--- config.mk ---
export PLATFORM = asap7
export DESIGN_NAME = uart_tx_scheduler
export DESIGN_NICKNAME = d
export VERILOG_FILES = /design/src/rtl/uart_tx_scheduler.sv
export SDC_FILE = /design/constraint.sdc
export NUM_CORES = 1
export LEC_CHECK = 0
export BUFFER_PORTS_ARGS = -buffer_cell BUFx2_ASAP7_75t_R
export CAP_MARGIN = 20
export CORE_ASPECT_RATIO = 2
export CORE_MARGIN = 2.5
export CORE_UTILIZATION = 53
export CORNER = TC
export DETAILED_ROUTE_END_ITERATION = 16
export GPL_ROUTABILITY_DRIVEN = 0
export PLACE_DENSITY = 0.81
export REMOVE_ABC_BUFFERS = 1
export SYNTH_ARGS = -nofsm -noshare
export SYNTH_HDL_FRONTEND = slang
export SYNTH_SLANG_ARGS = --single-unit
--- constraint.sdc ---
# times in ps, capacitances in fF
create_clock -name clock -period 270 [get_ports clock]
set_input_delay 13.5 -clock clock [delete_from_list [all_inputs] [get_ports clock]]
set_output_delay 13.5 -clock clock [all_outputs]
set_load 2 [all_outputs]
--- src/rtl/uart_tx_scheduler.sv ---
// Round-robin arbiter feeding a single UART transmitter: one byte per frame,
// start bit, DATA_WIDTH data bits LSB first, one stop bit, OVERSAMPLE ticks per bit.
//
// state | meaning
// IDLE  | line high, waiting for any requester; grant happens in this cycle
// START | start bit (tx=0)
// DATA  | data bits, LSB first
// STOP  | stop bit (tx=1)
module uart_tx_scheduler #(
    parameter int NUM_REQ    = 4,
    parameter int DATA_WIDTH = 8,
    parameter int OVERSAMPLE = 16
) (
    input  logic                          clock,
    input  logic                          reset,
    input  logic                          sample_tick,
    input  logic [NUM_REQ-1:0]            req_valid,
    input  logic [NUM_REQ*DATA_WIDTH-1:0] req_data,
    output logic [NUM_REQ-1:0]            req_ready,
    output logic [$clog2(NUM_REQ)-1:0]    grant_id,
    output logic                          busy,
    output logic                          tx
);
    localparam int ID_W   = $clog2(NUM_REQ);
    localparam int TICK_W = $clog2(OVERSAMPLE);
    localparam int BIT_W  = (DATA_WIDTH > 1) ? $clog2(DATA_WIDTH) : 1;

    typedef enum logic [1:0] {IDLE, START, DATA, STOP} state_t;

    state_t                state;
    logic [ID_W-1:0]       pointer;
    logic [ID_W-1:0]       grant_idx;
    logic                  grant_found;
    logic [DATA_WIDTH-1:0] grant_data;
    logic [TICK_W-1:0]     tick_cnt;
    logic [BIT_W-1:0]      bit_idx;
    logic [DATA_WIDTH-1:0] shift_reg;
    logic [DATA_WIDTH-1:0] shift_nxt;
    logic                  grant;
    logic                  bit_end;

    // First valid requester at or after the pointer, wrapping modulo NUM_REQ.
    always_comb begin
        logic [ID_W:0] sum;
        grant_found = 1'b0;
        grant_idx   = '0;
        sum         = '0;
        for (int k = 0; k < NUM_REQ; k++) begin
            sum = {1'b0, pointer} + (ID_W+1)'(k);
            if (sum >= (ID_W+1)'(NUM_REQ))
                sum = sum - (ID_W+1)'(NUM_REQ);
            if (!grant_found && req_valid[sum[ID_W-1:0]]) begin
                grant_found = 1'b1;
                grant_idx   = sum[ID_W-1:0];
            end
        end
    end

    always_comb begin
        grant_data = '0;
        for (int i = 0; i < NUM_REQ; i++)
            if (ID_W'(i) == grant_idx)
                grant_data = req_data[i*DATA_WIDTH +: DATA_WIDTH];
    end

    // Ready is a same-cycle handshake with valid, so it is decoded, not registered.
    assign grant = (state == IDLE) && grant_found && !reset;

    always_comb begin
        req_ready = '0;
        if (grant)
            req_ready[grant_idx] = 1'b1;
    end

    assign bit_end   = sample_tick && (tick_cnt == TICK_W'(OVERSAMPLE - 1));
    assign shift_nxt = shift_reg >> 1;
    assign busy      = (state != IDLE);

    always_ff @(posedge clock) begin
        if (reset) begin
            state     <= IDLE;
            tx        <= 1'b1;
            grant_id  <= '0;
            pointer   <= '0;
            tick_cnt  <= '0;
            bit_idx   <= '0;
            shift_reg <= '0;
        end else begin
            if (state != IDLE && sample_tick)
                tick_cnt <= bit_end ? '0 : tick_cnt + 1'b1;
            case (state)
                IDLE: begin
                    tx <= 1'b1;
                    if (grant) begin
                        shift_reg <= grant_data;
                        grant_id  <= grant_idx;
                        pointer   <= (grant_idx == ID_W'(NUM_REQ - 1)) ? '0 : grant_idx + 1'b1;
                        tick_cnt  <= '0;
                        bit_idx   <= '0;
                        tx        <= 1'b0;
                        state     <= START;
                    end
                end
                START: begin
                    if (bit_end) begin
                        bit_idx <= '0;
                        tx      <= shift_reg[0];
                        state   <= DATA;
                    end
                end
                DATA: begin
                    if (bit_end) begin
                        if (bit_idx == BIT_W'(DATA_WIDTH - 1)) begin
                            tx    <= 1'b1;
                            state <= STOP;
                        end else begin
                            bit_idx   <= bit_idx + 1'b1;
                            shift_reg <= shift_nxt;
                            tx        <= shift_nxt[0];
                        end
                    end
                end
                STOP: begin
                    tx <= 1'b1;
                    if (bit_end)
                        state <= IDLE;
                end
                default: begin
                    tx    <= 1'b1;
                    state <= IDLE;
                end
            endcase
        end
    end
endmodule

======== Yosys cells after proc, flatten, opt, wreduce, memory -nomap -nowiden ========
Cells that the tools add are included.
word-level totals
  register bits ........................... 22
  bits of input ports ..................... 39
operators by class
  $add $sub $neg .......................... 10
  magnitude comparators ................... 10
  equal/unequal tests ..................... 15
  multiplexer cells ....................... 52
  reduce and logical (&&, ||, !) cells .... 22
operator list
  operator             number
  $mux 8               7
  $mux 2               14
  $mux 4               5
  $pmux 8 s2           1
  $lt 2x3->1 const B   5
  $mux 1               13
  $mux 3               4
  $ne 2x2->1 const B   6
  $reduce_and 5->1     2
  $ge 3x3->1 const B   3
  $pmux 3 s3           1
  $bmux 1 s2           4
  $logic_and 1x1->1    8
  $pmux 2 s4           1
  $sub 2x1->2 const B  4
  $add 2x2->3 const B  2
  $eq 2x2->1 const B   3
  $add 4x1->4 const B  1
  $eq 2x2->1 const A   2
  $eq 4x4->1 const B   1
  $logic_not 1->1      4
  $logic_not 2->1      2
  $pmux 1 s4           1
  $reduce_and 2->1     2
  12 further kinds     13

======== Depth between registers and ports, before layout ========
Gate-level depths: netlist of run 1.
  depth after elaboration ................. 21
  depth in mapped cells ................... 7
  depth with buffers taken out ............ 6

======== Worst setup path after synthesis of run 1 ========
No wires, ideal clock.
  kind .................................... register to register
  from .................................... register state[1]
  to ...................................... register bit_idx[1]
  setup time .............................. 18.7 ps
  data arrival time ....................... 239.5 ps
  data required time ...................... 251.3 ps
  slack ................................... 11.9 ps
  stages on the path, launching flop included .. 7
  cell sequence ........................... DFFHQNx1 AND2x4 AND3x2 AO21x2 AO21x1 AND4x1 OA21x2
on the way
  longest elaborated chain between the ends .. 5
RTL lines
  what                            line    text
  start: declaration              30      state_t state;
  start signal: assignment        81      state <= IDLE;
  start signal: assignment        101     state <= START;
  start signal: assignment        108     state <= DATA;
  $logic_not 2->1                 67, 91
  $logic_and 1x1->1 (2 in a row)  67      assign grant = (state == IDLE) && grant_found && !reset;
  $ne 2x2->1 (no line)            --
  $reduce_and 5->1 (no line)      --
  end signal: assignment          117     bit_idx <= bit_idx + 1'b1;
  end: declaration                36      logic [BIT_W-1:0] bit_idx;
Parallel ways exist; a longest one is shown, timed or not.
A chain may end at the register's enable or synchronous reset.

======== Worst setup path in the final report of run 1 ========
  from .................................... register pointer[1]
  to ...................................... output req_ready[2]
on the way
  longest elaborated chain between the ends .. 19
RTL lines
  what                                                  line  text
  start: declaration                                    31    logic [ID_W-1:0] pointer;
  start signal: assignment                              97    pointer <= (grant_idx == ID_W'(NUM_REQ - 1)) ? '0 : grant_idx + 1'b1;
  branches (longest 18 deep; another with $add 2x1->3)  --
  $mux 4 *                                              71    if (grant)
  end: declaration                                      19    output logic [NUM_REQ-1:0] req_ready,
Every way passes the cells marked *. The select of a mux whose other input is x is not followed.

==> reports/qor.yml, run 1 <==
finalCriticalPeriod_ps: 281.4
grt_pass1_wl_um: 902
ys.flop_type: "DFFHQNx1"
max_freq_ghz: 3.554
numPortBuffers: 46
async_reset_ff_frac: 0
startpoint_type: "flip-flop"
hold_ws_ps: 2.858
htree_num_levels: 1
crit_fanout: 5
max_slew_margin: 0.7337
first_iter_violations: 51
fin_ws_ps: -11.36
synth-seq-cells: 22
yosys_warnings: 1
row_count: 32
violations: "setup timing"
clk_latency_ps: 50
numCtsBuffers: 3
crit_path_end_kind: "output pin"
p_total_mw: 0.3181
nFillCells: 215
wl_per_cell_um: 1.811
synth_top_area_share: 0.2947
synthDistinctLibCells: 30
finalSetupViolCount: 4
hp-class: "in -> reg"
path_clk_slew_ps: 40
rrSetupSlack_ps: 0.8
via_per_inst: 6.145
worst_pin_slew_ps: 85.22
die_x_um: 9.531
placed_area_um2: 27.40
worst_ep_arrival_time_ps: 268
status: "complete, but fails checks"
fin_area_um2: 28.94
maxCapViolations: 0
ant_nets: 0
yosysSeqAreaShare: 0.2947
layout_commonest_cell: "BUFx2"
maxSlewViolCount: 0
drive_gt1_frac: 0.5315
grt_overflow_total: 0
place_ws_ps: 6.673
dp.final_hpwl_um: 466.5
final_cell_mix: "50 x BUFx2, 31 x AND2x2, 25 x INVx1"
cts-root-buf: "BUFx2"
grt_start_max_net_pins: 13
synth_area_um2: 21.77
grt_usage: 0.05295
syn_avg_cell_area_um2: 0.1164
largest_register_ffs: 8
core_um2: 38.72
fp.dieH_um: 14.06
cts_tree: "built"
yosysTopAreaCell: "DFFHQNx1"
syn_to_final_growth_pct: 32.95
totalWireLength_um: 576
grt_pass1_vias: 1937
diodes: 0
power_density_mw_per_mm2: 10990
cts_buffer_depth: 2
dr_total_vias: 1954
synth.area.top_cells: "DFFHQNx1 29%, AND2x2 12%, INVx1 5.2%"
finalNetCount: 294
cts_sinks: 22
final.period_utilization: 1.042
die_area_um2: 134.0
first_pass_iters: 4
fin_skew_ps: 4.317
p_leak_nw: 24.38
grt_setup_unrepaired: "true"
synth_cells: 187
drc: 0
initial_utilization: 0.5621
vdd.ir_drop.worst_uv: 3756
finalSetupTns_ps: -35.88
hold_violations: 0
ios: 47
required_ps: 257
crit_type: "reg -> out"
logic make-up after synthesis:
kind of cell | Yosys count | share of synthesized area
buf+inv | 32 | 0.07770
compound gates | 57 | 0.3088
flops | 22 | 0.2947
simple gates | 74 | 0.3041
xor+xnor | 2 | 0.01474
synth_stat cells, drive strengths merged, types with 5 or more instances:
master  instances
AO221           6
AOI21           9
INV            26
AO32            8
NOR2            6
OR3            12
DFFHQN         22
OR2             7
OA21            7
AND2           32
AO21           12
OA211           6
NAND2           5
BUF             6
AND3            8
what timing repair did:
item,CTS,global route
setup buffers,8,0
cloned,1,0
endpoints found under the hold margin,4,0
hold buffers,3,0
gates resized for setup,4,0
pin swaps,5,0
endpoints found under the setup margin,4,12
where the power goes:
group / switching, mW / internal [mW]
Combinational: 0.0639 / 0.0802
Clock: 0.0315 / 0.0183
Sequential: 0.00916 / 0.115
cell type report:
type                       count  area (µm²)  share of cell area
multi-input combinational    134       13.91              0.4806
timing repair buffer          68       5.263              0.1819
inverter                      26       1.152             0.03980
tap                           64       1.866             0.06448
clock buffer                   4      0.3353             0.01159
sequential                    22       6.415              0.2217
worst max-delay path, cell delays in order (launching register included):
cell	delay, ps
DFFHQNx1	71
INVx1	25
AND3x2	40
AO211x2	32
AND3x1	27
BUFx2	23
through the flow:
| stage | instances | util |
|---|---|---|
| floorplan | 181 | - |
| global placement | 302 | 0.7075 |
| detailed placement | 302 | 0.7075 |
| CTS | 318 | 0.7474 |
| global route | 318 | 0.7474 |
| finish | 318 | 0.7474 |
final timing paths:
check / startpoint / to / cells after the start
worst max-delay path: pointer[1]$_SDFFE_PP0P_ / req_ready[2] / 5
worst min-delay path: req_data[7] / shift_reg[7]$_SDFFE_PP0P_ / 3
worst max register to register: pointer[1]$_SDFFE_PP0P_ / shift_reg[6]$_SDFFE_PP0P_ / 7
worst min register to register: shift_reg[0]$_SDFFE_PP0P_ / shift_reg[0]$_SDFFE_PP0P_ / 2
metal layers:
metal  vias to the layer above  track usage  routed length (µm)
M3                         126       0.1238                 312
M6                           0            0                   0
M2                         997      0.07399                 151
M1                         792            -                   -
M4                          39      0.03196                  69
M5                           0      0.02556                  43
M7                           -            0                   0
No activity file was read; power rests on OpenSTA's default activity.
==> run 2, diff against run 1 <==
ABC_AREA = 1   (was not set)
CORE_UTILIZATION = 56   (was 53)
PLACE_DENSITY = 0.82   (was 0.81)
TNS_END_PERCENT = 30   (was not set)
==> run 2 against run 1 <==
The run still ends with setup timing unresolved. Clock-buffer cell count stayed put. Final area grew 46%. Clock skew increased by 1.1 ps. Die area increased by 14%. Sequential power grew 35%. Via count is 34% higher. Critical endpoint is now req_ready[1]. Largest cell class unchanged.
==> reports/qor.yml, run 2 <==
m4_usage: 0.03866
fin_area_um2: 42.33
power_density_mw_per_mm2: 29660
m2Wirelength_um: 256
max_slew_margin: 0.8142
place_ws_ps: -81.31
grt_setup_unrepaired: "true"
grt_start_max_net_pins: 14
cpPeakStageDelay_ps: 74
ant_nets: 0
async_reset_ff_frac: 0
finalNetCount: 389
first_iter_violations: 45
ys.flop_type: "DFFHQNx1"
grt_pass1_vias: 2587
finalSetupViolCount: 26
path_clk_slew_ps: 43
nFillCells: 181
syn_to_final_growth_pct: 47.44
totalWireLength_um: 931
htree_num_levels: 1
violations: "setup timing"
cts-root-buf: "BUFx2"
wl_m4_um: 115
first_pass_iters: 4
stdcell_count: 421
r2r-start: "pointer[0]$_SDFFE_PP0P_"
synth.area.top_cells: "DFFHQNx1 22%, NAND3x1 18%, NAND2x1 9.1%"
syn_avg_cell_area_um2: 0.1186
cts_sinks: 22
via_per_inst: 6.216
sw_frac_of_total: 0.4746
hp-class: "in -> reg"
finalSetupTns_ps: -1923
synth_cells: 242
dp.cells: 395
r2r-end: "shift_reg[0]$_SDFFE_PP0P_"
hold-path-cell-count: 4
grt_pass1_wl_mm: 1.314
crit_type: "reg -> out"
ios: 47
finalCriticalPeriod_ps: 391.3
status: "complete, but fails checks"
combPwrFrac: 0.826
max_freq_ghz: 2.556
placed_area_um2: 37.44
die_area_um2: 152.2
worst_ep_arrival_time_ps: 378
m3_length_um: 490
synth_area_um2: 28.71
hold_ws_ps: 0.9947
cts_tree: "built"
r2r_cells: 15
power.internal_mw: 0.6595
drive_gt1_frac: 0.4527
cts_buffer_depth: 2
crit_fanout: 5
fp.dieH_um: 15.12
m2_usage: 0.1055
p_leak_nw: 37.62
synth.most_common_cell: "INVx1"
synth-seq-cells: 22
seq_power_share: 0.134
synth_top_area_share: 0.2235
crit_chain: "BUFx6f > NAND2x2 > INVx1 > OAI21x1 > BUFx3 > OAI21x1 > INVx1 > OAI21x1 > AOI21x1 > BUFx6f > AND3x1 > BUFx3"
dp.final_hpwl_um: 589.4
grt_overflow_total: 0
whs_endpoint: "shift_reg[1]$_SDFFE_PP0P_"
crit_path_end_kind: "output pin"
grt_most_used_layer: "M3"
switchingPower_mw: 0.5958
maxCapViolations: 0
cpMaxStageDelayCell: "DFFHQNx1"
die_x_um: 10.06
drc: 0
final.period_utilization: 1.449
fin_util: 0.8671
synthTopCellsByCount: "34 x INVx1, 32 x NAND3x1, 30 x NAND2x1, 22 x DFFHQNx1, 20 x AOI21x1"
final_cell_mix: "47 x BUFx2, 47 x BUFx3, 31 x INVx1"
yosysTopAreaCell: "DFFHQNx1"
required_ps: 257
wl_per_cell_um: 2.211
crit_top_cell: "OAI21x1"
yosysSeqAreaShare: 0.2235
yosys_warnings: 1
multiInputGateArea_um2: 20.85
grt_usage: 0.06774
clk_latency_ps: 51
dr_total_vias: 2617
fin_skew_ps: 5.420
initial_utilization: 0.5881
grt.m3_usage: 0.1571
rrSetupSlack_ps: -110
hold_violations: 0
maxSlewViolCount: 0
p_total_mw: 1.255
vdd.ir_drop.worst_uv: 15710
clkPwrFrac: 0.040
worstHoldStart: "req_data[9]"
core_um2: 48.81
register_area_um2: 6.415
fin_ws_ps: -121.3
synthDistinctLibCells: 30
row_count: 36
worst_pin_slew_ps: 59.45
numPortBuffers: 46
diodes: 0
numCtsBuffers: 3
largest_register_ffs: 8
startpoint_type: "flip-flop"
-- run 2: changes by cell type after synthesis, sizes merged, moves of 7 or more --
cell	previous run	this run
AO32	8	0
OR3	12	5
OAI21	2	19
AOI21	9	20
NAND2	5	34
NAND3	0	32
INV	26	37
AND2	32	6
NOR2	6	18
-- run 2: what timing repair did --
action                     in CTS  in global routing
setup endpoints to repair      25                 26
setup buffers                  13                  6
cloned                          1                  0
hold buffers                    0                  2
pin swaps                      29                 16
gates resized for setup        37                 15
hold endpoints to repair        0                  2
-- run 2: worst max path at each step --
stage	from	slack (ps)	endpoint
2_1_floorplan	pointer[0]$_SDFFE_PP0P_	-187	shift_reg[7]$_SDFFE_PP0P_
3_3_place_gp	pointer[0]$_SDFFE_PP0P_	-75	shift_reg[0]$_SDFFE_PP0P_
3_5_place_dp	pointer[0]$_SDFFE_PP0P_	-81	shift_reg[0]$_SDFFE_PP0P_
4_1_cts	pointer[0]$_SDFFE_PP0P_	-109	req_ready[0]
5_1_grt	pointer[0]$_SDFFE_PP0P_	-129	req_ready[1]
6_report	pointer[0]$_SDFFE_PP0P_	-121	req_ready[1]
-- run 2: area by class of cell --
| type | instances | area share |
|---|---|---|
| inverter | 37 | 0.04065 |
| sequential | 22 | 0.1516 |
| tap | 72 | 0.04960 |
| clock buffer | 4 | 0.007923 |
| multi-input combinational | 172 | 0.4926 |
| timing repair buffer | 114 | 0.2577 |
-- run 2: critical path: cells and delay by family, from the launching register on --
kind | cells | cell delay [ps]
buffers and inverters | 6 | 130
AOI/OAI and AO/OA | 4 | 78
DFF | 1 | 74
and+or+nand+nor | 2 | 41
-- run 2: power groups by stage --
| stage | Combinational [mW] | Sequential (mW) | Clock [mW] |
|---|---|---|---|
| after floorplan | 0.510 | 0.181 | 0 |
| after global placement | 0.752 | 0.170 | 0 |
| after detailed placement | 0.759 | 0.170 | 0 |
| after CTS | 0.927 | 0.166 | 0.0482 |
| after global routing | 1.06 | 0.169 | 0.0514 |
| final | 1.04 | 0.168 | 0.0502 |
-- run 2: cell families (layout without fill, tap and decap cells) --
group                     Yosys count  in the layout  share of synthesized area
buffers and inverters              48            155                    0.09446
and+or+nand+nor                   108            108                     0.4241
DFF                                22             22                     0.2235
AOI/OAI and AO/OA                  61             61                     0.2407
xor gates and xnor gates            3              3                    0.01727
-- run 2: layer usage --
metal,vias up,share of wire
M6,0,0
M2,1387,0.27
M7,-,0
M5,0,0.074
M3,179,0.53
M4,41,0.12
M1,1010,-
==> run 3, diff against run 2 <==
CORE_MARGIN = 1.5   (was 2.5)
==> run 3 against run 2 <==
The flow still finishes with violations (setup timing). Non-clock buffer count increased by 6. Worst hold slack better by 0.53 ps. Clock skew fell by 0.56 ps. Clock-buffer cell count fell by 1. Setup slack better by 0.44 ps. Flip-flop and latch count is the same. Final area grew 1.4%. Clock power decreased by 20%. Critical path type is now reg -> reg. Highest routed layer unchanged.
==> reports/qor.yml, run 3 (synthesized netlist as in run 2, its figures left out) <==
status: "complete, but fails checks"
violations: "setup timing"
core_um2: 50.17
totalWireLength_um: 929
final_cell_mix: "55 x BUFx3, 46 x BUFx2, 30 x INVx1"
cts_tree: "built"
grt_pass1_wl_mm: 1.224
drive_gt1_frac: 0.4605
first_pass_iters: 4
finalSetupTns_ps: -2052
r2r-end: "shift_reg[6]$_SDFFE_PP0P_"
vdd.ir_drop.worst_uv: 15070
largest_register_ffs: 8
syn_to_final_growth_pct: 49.52
diodes: 0
place_ws_ps: -83.53
first_iter_violations: 16
highest_layer: "M5"
rrSetupSlack_ps: -121
p_leak_nw: 38.07
nFillCells: 196
power_density_mw_per_mm2: 30240
cts-root-buf: "BUFx2"
hold_ws_ps: 1.526
fp.dieH_um: 13.12
grt_setup_unrepaired: "true"
final.period_utilization: 1.447
crit_path_end_kind: "flip-flop"
cts_buffer_depth: 2
register_area_um2: 6.415
ios: 47
drc: 0
worst_pin_slew_ps: 57.21
crit_fanout: 6
htree_num_levels: 1
wl_m4_um: 68
grt_usage: 0.08822
startpoint_type: "flip-flop"
grt_overflow_total: 0
finalCriticalPeriod_ps: 390.8
die_area_um2: 105.8
via_per_inst: 6.262
r2r_cells: 14
fin_util: 0.8556
whs_endpoint: "bit_idx[2]$_SDFFE_PP0P_"
hold-path-cell-count: 3
die_x_um: 8.062
dr_total_vias: 2680
cts_sinks: 22
clk_latency_ps: 49
r2r-start: "pointer[0]$_SDFFE_PP0P_"
fin_skew_ps: 4.857
initial_utilization: 0.5722
dp.final_hpwl_um: 553.6
maxCapViolations: 0
wl_per_cell_um: 2.171
fin_ws_ps: -120.8
ctsHoldBuffers: 0
row_count: 37
max_slew_margin: 0.8212
numPortBuffers: 46
maxSlewViolCount: 0
required_ps: 306
hp-class: "in -> reg"
numCtsBuffers: 3
worstHoldStart: "reset"
grt_pass1_vias: 2620
layout_commonest_cell: "BUFx3"
m2Wirelength_um: 254
finalSetupViolCount: 26
fin_area_um2: 42.92
ant_nets: 0
path_clk_slew_ps: 37
worst_ep_arrival_time_ps: 427
grt_start_max_net_pins: 15
crit_type: "reg -> reg"
finalNetCount: 395
placed_area_um2: 38.05
m3_length_um: 555
max_freq_ghz: 2.559
multiInputGateArea_um2: 20.92
hold_violations: 0
run 3: cell types whose count changed in the layout (fill, tap and decap cells not counted), sizes merged:
cell	before	now
BUF	118	123
run 3: critical path: stages, from the launching register on:
cell and delay [ps]:
DFFHQNx1 70, BUFx6f 33, XNOR2x2 35, OAI21x1 19
NAND2x2 21, INVx2 13, BUFx6f 19, AND3x1 18
AOI21x1 26, BUFx6f 25, BUFx12f 19, NAND3x1 15
NAND3x1 26, OAI21x1 18, AOI21x1 15
run 3: worst max path at each step:
stage / start / endpoint / slack (ps) / depth (start not counted)
floorplan: pointer[0]$_SDFFE_PP0P_ / shift_reg[7]$_SDFFE_PP0P_ / -187 / 13
global placement: pointer[0]$_SDFFE_PP0P_ / shift_reg[3]$_SDFFE_PP0P_ / -77 / 12
detailed placement: pointer[0]$_SDFFE_PP0P_ / shift_reg[3]$_SDFFE_PP0P_ / -84 / 12
CTS: pointer[0]$_SDFFE_PP0P_ / req_ready[2] / -111 / 11
global route: pointer[0]$_SDFFE_PP0P_ / req_ready[1] / -125 / 11
finish: pointer[0]$_SDFFE_PP0P_ / shift_reg[6]$_SDFFE_PP0P_ / -121 / 14
run 3: where the power goes:
group / switching, mW / leakage (nW) / internal, mW
Combinational: 0.564 / 33.0 / 0.526
Clock: 0.0283 / 0.205 / 0.0117
Sequential: 0.0210 / 4.90 / 0.147
run 3: area by class of cell:
type,count,share of cell area
Clock buffer,3,0.005095
Inverter,37,0.04042
Multi-Input combinational cell,172,0.4874
Sequential cell,22,0.1495
Tap cell,74,0.05027
Timing Repair Buffer,120,0.2673
run 3: per-stage QoR:
step	power, mW	cells
CTS	1.183	418
finish	1.298	428
global placement	0.9545	400
global route	1.324	428
detailed placement	0.9643	400
floorplan	0.6911	231
run 3: repair_timing:
item                                    CTS  global route
gates cloned                              1             0
pin swaps                                18            20
endpoints found under the setup margin   26            26
endpoints found under the hold margin     0             0
setup buffers                            14            12
resized for setup                        31            10
run 3: metal layers:
| metal | GRT usage | up-vias |
|---|---|---|
| M4 | 0.02891 | 43 |
| M6 | 0 | 0 |
| M7 | 0 | - |
| M1 | - | 1020 |
| M2 | 0.1374 | 1428 |
| M5 | 0.03139 | 0 |
| M3 | 0.2206 | 189 |
